==> src/rtl/control_sequencer.sv <==
// Hardwired control unit: a Moore FSM that fetches over T0-T2 and executes over
// T3-T5, emitting one-hot register load (Rin) and bus drive (Rout) strobes.
module control_sequencer (
  input  logic        clock,
  input  logic        clear,
  input  logic        run,
  input  logic [31:0] IR,
  output logic [31:0] Rin,
  output logic [31:0] Rout,
  output logic        IRin,
  output logic        MARin,
  output logic        RZout,
  output logic        RYin,
  output logic        RBin,
  output logic        PCjump,
  output logic        MDRread,
  output logic [15:0] ALUControl,
  output logic        halted
);

  typedef enum logic [2:0] {
    IDLE, T0, T1, T2, T3, T4, T5, HALT
  } state_e;

  localparam int unsigned Z_BIT   = 19;
  localparam int unsigned PC_BIT  = 20;
  localparam int unsigned MDR_BIT = 21;

  localparam logic [4:0]  OP_NEG  = 5'd6;
  localparam logic [4:0]  OP_NOT  = 5'd7;
  localparam logic [4:0]  OP_JR   = 5'd8;
  localparam logic [4:0]  OP_HALT = 5'd31;
  localparam logic [15:0] ALU_PC_INC = 16'd15;

  state_e      state_q, state_d;
  logic [16:0] ir_q;          // opcode/Ra/Rb/Rc only; IR[14:0] is never decoded
  logic        unused_ir;

  assign unused_ir = ^IR[14:0];

  logic [4:0] opcode;
  logic [3:0] ra, rb, rc;
  logic       is_three_op, is_two_op;
  state_e     boundary_state;

  assign opcode      = ir_q[16:12];
  assign ra          = ir_q[11:8];
  assign rb          = ir_q[7:4];
  assign rc          = ir_q[3:0];
  assign is_three_op = (opcode <= 5'd5);
  assign is_two_op   = (opcode == OP_NEG) || (opcode == OP_NOT);
  // run is only consulted here, so an instruction in flight always completes.
  assign boundary_state = run ? T0 : IDLE;

  // NOTE: sequential state uses non-blocking assignments so every register
  // samples pre-edge values; the IR latch is reset too so decode never sees X.
  always_ff @(posedge clock or posedge clear) begin
    if (clear) begin
      state_q <= IDLE;
      ir_q    <= '0;
    end else begin
      state_q <= state_d;
      if (state_q == T2) ir_q <= IR[31:15];
    end
  end

  // NOTE: every combinational output gets a default before the case so that
  // no path leaves a signal unassigned and infers a latch.
  always_comb begin
    state_d = state_q;
    case (state_q)
      IDLE: if (run) state_d = T0;
      T0:   state_d = T1;
      T1:   state_d = T2;
      T2:   state_d = T3;
      T3: begin
        if (is_three_op || is_two_op) state_d = T4;
        else if (opcode == OP_HALT)   state_d = HALT;
        else                          state_d = boundary_state;
      end
      T4:   state_d = is_three_op ? T5 : boundary_state;
      T5:   state_d = boundary_state;
      HALT: state_d = HALT;
      default: state_d = IDLE;
    endcase
  end

  always_comb begin
    Rin        = '0;
    Rout       = '0;
    IRin       = 1'b0;
    MARin      = 1'b0;
    RZout      = 1'b0;
    RYin       = 1'b0;
    RBin       = 1'b0;
    PCjump     = 1'b0;
    MDRread    = 1'b0;
    ALUControl = '0;
    halted     = 1'b0;
    case (state_q)
      T0: begin
        Rout[PC_BIT] = 1'b1;
        MARin        = 1'b1;
        Rin[Z_BIT]   = 1'b1;
        ALUControl   = ALU_PC_INC;
      end
      T1: begin
        Rout[Z_BIT]   = 1'b1;
        Rin[PC_BIT]   = 1'b1;
        Rin[MDR_BIT]  = 1'b1;
        MDRread       = 1'b1;
      end
      T2: begin
        Rout[MDR_BIT] = 1'b1;
        IRin          = 1'b1;
      end
      T3: begin
        if (is_three_op) begin
          Rout[rb] = 1'b1;
          RYin     = 1'b1;
        end else if (is_two_op) begin
          Rout[rb]   = 1'b1;
          Rin[Z_BIT] = 1'b1;
          ALUControl = {11'd0, opcode};
        end else if (opcode == OP_JR) begin
          Rout[rb]    = 1'b1;
          Rin[PC_BIT] = 1'b1;
          PCjump      = 1'b1;
        end
      end
      T4: begin
        if (is_three_op) begin
          Rout[rc]   = 1'b1;
          Rin[Z_BIT] = 1'b1;
          ALUControl = {11'd0, opcode};
        end else if (is_two_op) begin
          Rout[Z_BIT] = 1'b1;
          Rin[ra]     = 1'b1;
        end
      end
      T5: begin
        Rout[Z_BIT] = 1'b1;
        Rin[ra]     = 1'b1;
      end
      HALT: halted = 1'b1;
      default: ;
    endcase
  end

endmodule

==> config.mk <==
export PLATFORM = ihp-sg13g2
export DESIGN_NAME = control_sequencer
export DESIGN_NICKNAME = d
export VERILOG_FILES = /design/src/rtl/control_sequencer.sv
export SDC_FILE = /design/constraint.sdc
export NUM_CORES = 1
export LEC_CHECK = 0
export BUFFER_PORTS_ARGS = -buffer_cell sg13g2_buf_2
export CORE_MARGIN = 20
export CORE_UTILIZATION = 45
export CTS_BUF_LIST = sg13g2_buf_8 sg13g2_buf_16
export DETAILED_ROUTE_END_ITERATION = 8
export GPL_TIMING_DRIVEN = 0
export MAX_ROUTING_LAYER = Metal4
export PLACE_DENSITY = 0.93
export SYNTH_ARGS = -nofsm -noshare
export SYNTH_HDL_FRONTEND = slang
export SYNTH_SLANG_ARGS = --single-unit
==> constraint.sdc <==
create_clock -name clock -period 2.1 [get_ports clock]
set_input_delay 0.42 -clock clock [delete_from_list [all_inputs] [get_ports clock]]
set_output_delay 0.42 -clock clock [all_outputs]
set_load 0.03 [all_outputs]
### Word level (Yosys, flattened, before mapping)

Index checks and enable logic that the tools add are counted.

* register bits: 20
* input port bits: 35
* output and inout bits: 88
* logic and storage cells: 73

* multiplexer cells: 45
* magnitude comparators: 7
* reduce and logical (&&, ||, !) cells: 7
* eq/ne operators: 12

Operators by type and width (number)
* $mux W16: 5
* $pmux W19 S2: 1
* $pmux W16 S2: 1
* $pmux W3 S8: 1
* $mux W19: 1
* $lt A4 B6 Y1 const B: 3
* $mux W1: 17
* $mux W5: 3
* $pmux W5 S3: 1
* $demux W1 S4: 3
* $eq A3 B3 Y1 const B: 4
* $ge A4 B1 Y1 const B: 3
* $mux W3: 4
* $eq A5 B3 Y1 const B: 2
* $mux W10: 1
* $pmux W1 S3: 3
* $eq A3 B2 Y1 const B: 2
* $pmux W1 S2: 3
* $eq A5 B4 Y1 const B: 1
* $eq A5 B5 Y1 const B: 1
* $le A5 B3 Y1 const B: 1
* $eq A3 B1 Y1 const B: 1
* $logic_and A1 B1 Y1: 3
* $logic_not A3 Y1: 1
* other kinds (4): 5

### Depth between registers and ports, before layout

Gate-level depths: netlist (run 1).

* depth after elaboration: 8
* gate-level depth with buffers: 7

### Worst setup path before layout (run 1)

OpenSTA, ideal clock, no wires.

* kind: reg-to-output
* start: register ir_q[14]
* end: output port Rout[11]
* setup slack: 580 ps
* stages on the path, launching flop included: 6
* arrival time: 1100 ps
* buffers on the path: 1
* cell sequence: dfrbpq_1 -> nor4_1 -> and4_2 -> nor2_2 -> buf_4 -> o21ai_1

* longest elaborated chain between the ends: 5

Ends and longest elaborated chain
* start, declared: line 36 `logic [16:0] ir_q;`
* start signal, assigned: line 63 `if (state_q == T2) ir_q <= IR[31:15];`
* $eq A5 B4 Y1 or $eq A5 B3 Y1 (tied branches): line 125, 51
* $mux W16 or $logic_or A1 B1 Y1 (tied branches): line 125, 51
* $mux W16: line 121 `end else if (is_two_op) begin`
* $mux W16: line 118 `if (is_three_op) begin`
* $pmux W16 S2 (*): line 100 `case (state_q)`
* end, declared: line 9 `output logic [31:0] Rout,`

Every way passes the cells marked *; elsewhere a longest branch is shown, timed or not.

### Worst setup path in the final report (run 1)

* start: register state_q[0]
* end: output port Rout[8]

* longest elaborated chain between the ends: 2

Ends and longest elaborated chain
* start, declared: line 35 `state_e state_q, state_d;`
* start signal, assigned: line 62 `state_q <= state_d;`
* $eq A3 B3 Y1: line 100
* $pmux W16 S2 (*): line 100

Marks and branches as above.

==> reports/metrics.cfg, run 1 <==
[grt]
busiest_layer=Metal2
grtUsagemetal4=0
grt_overflow=0
grt_antenna_before_repair=0
use_metal3=0.118
grt_pass1_vias=1799
track_usage=0.104
gr-usage-metal2=0.190
grt_pass1_wl_mm=11.9
grt_max_degree=11

[clock_tree]
postCtsHoldBufs=0
cts_buffers=5
cts.htree.levels=2
cts_tree=built
cts_root_buf=buf_8
clock-sinks=20
path_clk_slew_ns=0.02
cts_setup_buffers=0
clk_latency_ns=0.14
clk_path_buf_depth=2

[timing]
finalWorstSetupSlack_ns=0.122
hold_violations=0
finalSetupTns_ns=0
max_freq_mhz=505
worst_slew_pin_slew_ns=0.294
rsz0062_at_grt=false
finalSetupViolCount=0
maxSlewHeadroom=0.883
skew_ns=0.00345
whs_ns=0.347
slew_violations=0
fanout_violations=0
fin_crit_ns=1.98
period_share=0.942

[worst_setup_path]
crit_family=buffers and inverters
crit_chain=buf_8, buf_2, nand2b_1, nor4_2, buf_4, buf_8, buf_1, nand3_1, o21ai_1, buf_2
critical_path_arrival_ns=1.56
slowest_delay_ns=0.18
start_kind=flip-flop
critical_path_class=reg -> out
cp_data_required_time_ns=1.68
crit_fanout=8
slowest_stage=dfrbpq_1
endpoint_kind=output pin
path_buf_inv=6

[yosys]
ys_ff_latch=20
yosysTopAreaCell=dfrbpq_1
syn_inst=233
synth_warnings=1
syn_area_per_cell_um2=12.9
synthTopCellsByArea=dfrbpq_1 33%, buf_1 11%, mux2_1 7.3%, nand3_1 7.3%, o21ai_1 6.7%
seq_area_frac_synth=0.327
synth_cell_types=29
netlist_area_mm2=0.00300
yosysTopAreaCellShare=0.327

[floorplan]
io_pins=123
die_x_um=122
chipHeight_um=122
placement_rows=20
die-area_mm2=0.0148
tapCellCount=0
core_mm2=0.00613
start_util=0.489

[route]
ant_nets=0
wl_mm=8.19
dr.pass1.iters=4
routed-via-count=1831
drtIter0Drc=132
viasPerCell=5.13
routedWlPerCell_um=22.9
drcViolationCount=0

[finish]
drive_gt1_frac=0.249
diodes=0
area_growth_syn_to_layout_pct=37.1
fin_cells=357
final_util=0.670
fin_nets=394

[placement]
place_congestion=0.700
io_buffers=67
dpl.hpwl_mm=6.94
placedCellCount=351
dp_slack_ns=0.167

[pwr]
p_leak_nw=151
peakVddDrop_uv=6760
power.density_mw_per_mm2=547

[status]
status=completed

[run]
drv_cap=0

[worst_hold_path]
worstHoldPathType=reg -> reg

-- cells by family (layout without fill, tap and decap cells) --
logic type             after synthesis  count (layout)  share of synthesized area
other                                1              40                    0.00242
multiplexers                        13              13                     0.0793
flip-flops                          20              20                      0.327
buffers and inverters               62             147                      0.166
AO/OA/AOI/OAI                       26              26                     0.0805
AND/OR/NAND/NOR                    111             111                      0.344
-- area by class of cell --
| type | count | area [um2] |
|---|---|---|
| fill | 330 | 2020 |
| multi-input combinational | 150 | 1510 |
| sequential | 20 | 980 |
| timing repair buffer | 80 | 711 |
| buffer | 54 | 454 |
| tie | 40 | 290 |
| clock buffer | 5 | 118 |
| inverter | 8 | 45.4 |
-- synthesized netlist by cell type --
master and count:
nor4_2 2, nand2_1 19, mux2_1 12, a21oi_1 2, nand3_1 24, buf_4 1
and2_1 4, buf_2 3, o21ai_1 22, nor2_2 1, mux2_2 1, inv_2 1
dfrbpq_1 20, nor4_1 10, buf_1 47, and4_1 1, or2_1 2, tielo 1
nand4_1 8, a22oi_1 1, nor2b_1 9, inv_1 7, buf_8 3, nand2b_1 5
or2_2 1, nor2_1 12, a21o_1 1, and4_2 2, nor3_1 11
-- registers in the layout (all words and copies together) (netlist names) --
register	count
ir_q	17
state_q	3
-- metrics by stage --
stage               power, mW  area [um2]
floorplan                1.67        3280
global placement         1.90        3890
detailed placement       1.96        3980
CTS                      2.24        4090
global route             2.37        4110
finish                   2.25        4110
-- layer usage --
metal / part of all wire / wire, um
Metal5: 0 / 0
Metal4: 0.015 / 120
Metal3: 0.43 / 3550
Metal2: 0.55 / 4520
-- power breakdown --
group	switching, mW	total [mW]	internal (mW)
Sequential	0.149	0.934	0.785
Clock	0.0960	0.271	0.175
Combinational	0.621	1.04	0.422
Total	0.866	2.25	1.38
-- worst paths after layout --
| path | cells after the start | from | endpoint | slack [ns] |
|---|---|---|---|---|
| worst max register to register | 7 | state_q[0] | ir_q[9] | 0.75 |
| min in group asynchronous | 3 | clear | ir_q[7] | 0.65 |
| worst min-delay path | 1 | ir_q[16] | ir_q[16] | 0.35 |
| worst max-delay path | 10 | state_q[0] | Rout[8] | 0.12 |
| worst min register to register | 1 | ir_q[16] | ir_q[16] | 0.35 |
| max in group asynchronous | 4 | clear | state_q[1] | 1.15 |
-- layout by cell type, fill, tap and decap left out, drive strengths merged, types with 11 or more instances in the layout --
master / count
nand3: 24
nor2: 13
mux2: 13
buf: 139
nor3: 11
o21ai: 22
nor4: 12
tielo: 40
nand2: 19
dfrbpq: 20
-- repair_timing --
item,CTS,global route
setup endpoints to repair,0,9
resized for setup,0,3
endpoints found under the hold margin,0,0
(Power assumes the default switching activity.)
==> run 2, diff against run 1 <==
--- a/config.mk
+++ b/config.mk
@@ -6,13 +6,15 @@
 export NUM_CORES = 1
 export LEC_CHECK = 0
 export BUFFER_PORTS_ARGS = -buffer_cell sg13g2_buf_2
+export CELL_PAD_IN_SITES_DETAIL_PLACEMENT = 0
+export CELL_PAD_IN_SITES_GLOBAL_PLACEMENT = 1
 export CORE_MARGIN = 20
-export CORE_UTILIZATION = 45
+export CORE_UTILIZATION = 34
 export CTS_BUF_LIST = sg13g2_buf_8 sg13g2_buf_16
 export DETAILED_ROUTE_END_ITERATION = 8
 export GPL_TIMING_DRIVEN = 0
 export MAX_ROUTING_LAYER = Metal4
-export PLACE_DENSITY = 0.93
+export PLACE_DENSITY = 0.95
 export SYNTH_ARGS = -nofsm -noshare
 export SYNTH_HDL_FRONTEND = slang
 export SYNTH_SLANG_ARGS = --single-unit
==> run 2 against run 1 <==
  * Die area up 21%
  * Design area decreased by 0.18%
  * Wire length rose by 2.8%
  * Combinational power hardly changed
  * Register-to-register slack is essentially flat
  * Sequential share of layout area hardly changed
  * Sequential power increased by 0.9%
  * Count of clock-buffer cells in the layout is the same
  * Utilization fell by 19 points
  * Via count rose by 0.38%
  * Critical path depth is the same
  * Critical path type unchanged
  * Highest routed layer unchanged
==> reports/metrics.cfg, run 2 (synthesis gave the netlist of run 1 again) <==
[status]
status=completed  ; unchanged

[floorplan]
chipHeight_um=134  ; was 122 um
tapCellCount=0  ; unchanged
core_mm2=0.00849  ; was 0.00613 mm2
start_util=0.353  ; was 0.489
io_pins=123  ; unchanged
placement_rows=24  ; was 20
die_x_um=134  ; was 122 um
die-area_mm2=0.0179  ; was 0.0148 mm2

[finish]
area_growth_syn_to_layout_pct=36.9  ; was 37.1%
drive_gt1_frac=0.250  ; was 0.249
top_regs=ir_q x17, state_q x3  ; unchanged
layout_commonest_cell=buf_2  ; unchanged
largest_register_ffs=17  ; unchanged
multi_input_area_mm2=0.00151  ; unchanged
fin_nets=393  ; was 394
seq_area_um2=980  ; unchanged
largest_register=ir_q  ; unchanged
final_cell_mix=71 x buf_2, 57 x buf_1, 40 x tielo, 24 x nand3_1, 22 x o21ai_1  ; was 71 x buf_2, 58 x buf_1, 40 x tielo, 24 x nand3_1, 22 x o21ai_1
final_util=0.483  ; was 0.670
diodes=0  ; unchanged
n_fill_cell=544  ; was 330

[grt]
grt_pass1_vias=1828  ; was 1799
grt_overflow=0  ; unchanged
grt_antenna_before_repair=0  ; unchanged
grt_pass1_wl_mm=12.6  ; was 11.9 mm
track_usage=0.0901  ; was 0.104
grt_max_degree=11  ; unchanged

[clock_tree]
clk_latency_ns=0.14  ; about the same
cts_buffers=5  ; unchanged
cts.htree.levels=2  ; unchanged
cts_tree=built  ; unchanged
path_clk_slew_ns=0.03  ; was 0.02 ns
cts_root_buf=buf_8  ; unchanged
cts_setup_buffers=0  ; unchanged
clock-sinks=20  ; unchanged
clk_path_buf_depth=2  ; unchanged

[worst_setup_path]
critical_path_arrival_ns=1.51  ; was 1.56 ns
cp_data_required_time_ns=1.68  ; about the same
endpoint_kind=output pin  ; unchanged
timing.rr.start=state_q[0]  ; unchanged
r2r_end=ir_q[9]  ; unchanged
crit_fanout=8  ; unchanged
start_kind=flip-flop  ; unchanged
critical_path_class=reg -> out  ; unchanged
reg2reg_slack_ns=0.75  ; about the same
ff2ff_path_depth=7  ; unchanged

[run]
drv_cap=0  ; unchanged

[route]
drtIter0Drc=138  ; was 132
routed-via-count=1838  ; was 1831
dr.pass1.iters=4  ; unchanged
drcViolationCount=0  ; unchanged
wl_mm=8.42  ; was 8.19 mm
viasPerCell=5.16  ; was 5.13
routedWlPerCell_um=23.6  ; was 22.9 um
ant_nets=0  ; unchanged

[placement]
dp_slack_ns=0.184  ; was 0.167 ns
place_congestion=0.713  ; was 0.700
io_buffers=67  ; unchanged
dpl.hpwl_mm=7.18  ; was 6.94 mm

[worst_hold_path]
worstHoldPathType=reg -> reg  ; unchanged
whs_path_depth=2  ; was 1
hold_path_end=state_q[2]  ; was ir_q[16]
min_from=state_q[1]  ; was ir_q[16]

[timing]
finalSetupViolCount=0  ; unchanged
fin_crit_ns=1.93  ; was 1.98 ns
max_freq_mhz=518  ; was 505 MHz
slew_violations=0  ; unchanged
maxSlewHeadroom=0.887  ; was 0.883
fanout_violations=0  ; unchanged
skew_ns=0.00186  ; was 0.00345 ns
whs_ns=0.321  ; was 0.347 ns
worst_slew_pin_slew_ns=0.282  ; was 0.294 ns
hold_violations=0  ; unchanged
finalWorstSetupSlack_ns=0.168  ; was 0.122 ns
finalSetupTns_ns=0  ; unchanged
period_share=0.920  ; was 0.942
rsz0062_at_grt=false  ; unchanged

[pwr]
peakVddDrop_uv=3600  ; was 6760 uV
power_mw=2.25  ; about the same
power.density_mw_per_mm2=548  ; was 547 mW/mm2
p_leak_nw=292  ; was 151 nW

run 2: metal layers:
layer   track usage  up-vias  wire length, um
Metal5            -        -                0
Metal4      0.00161        0              229
Metal3       0.0935       45             3440
Metal2        0.174      804             4750
Metal1            -      989                -
run 2: through the flow:
step                cell area (um2)  cells
finish                         4100    356
detailed placement             3970    350
CTS                            4090    355
global route                   4100    356
floorplan                      3280    272
global placement               3890    339
run 2: repair_timing:
| item | CTS | global route |
|---|---|---|
| endpoints found under the hold margin | 0 | 0 |
| hold buffers | 0 | 0 |
| resized for setup | 0 | 3 |
| endpoints found under the setup margin | 0 | 8 |
run 2: worst max path at each step:
stage	cells past startpoint	endpoint	start	slack [ns]
after CTS	10	Rout[11]	state_q[0]	0.02
after global placement	6	Rout[11]	state_q[1]	0.42
after global routing	10	Rout[11]	state_q[0]	0.04
after detailed placement	10	Rout[11]	state_q[0]	0.18
after floorplan	5	Rout[11]	ir_q[14]	0.58
final	10	Rout[11]	state_q[0]	0.17
run 2: final cells by class:
cell class / count / area share
Multi-Input combinational cell: 150 / 0.368
Sequential cell: 20 / 0.239
Timing Repair Buffer: 79 / 0.172
Buffer: 54 / 0.111
Tie cell: 40 / 0.0708
Clock buffer: 5 / 0.0287
Inverter: 8 / 0.0111
run 2: power by group:
| part | switching (mW) | total [mW] | internal (mW) |
|---|---|---|---|
| combinational | 0.615 | 1.03 | 0.420 |
| clock | 0.0939 | 0.269 | 0.175 |
| sequential | 0.157 | 0.942 | 0.785 |
run 2: critical path, cell delays in order (launching register included):
cell and delay [ns]:
dfrbpq_1 0.18, buf_8 0.07, buf_2 0.12, nand2b_1 0.12, nor4_2 0.16, buf_4 0.18
buf_8 0.08, buf_1 0.14, nand3_1 0.12, o21ai_1 0.06, buf_2 0.14
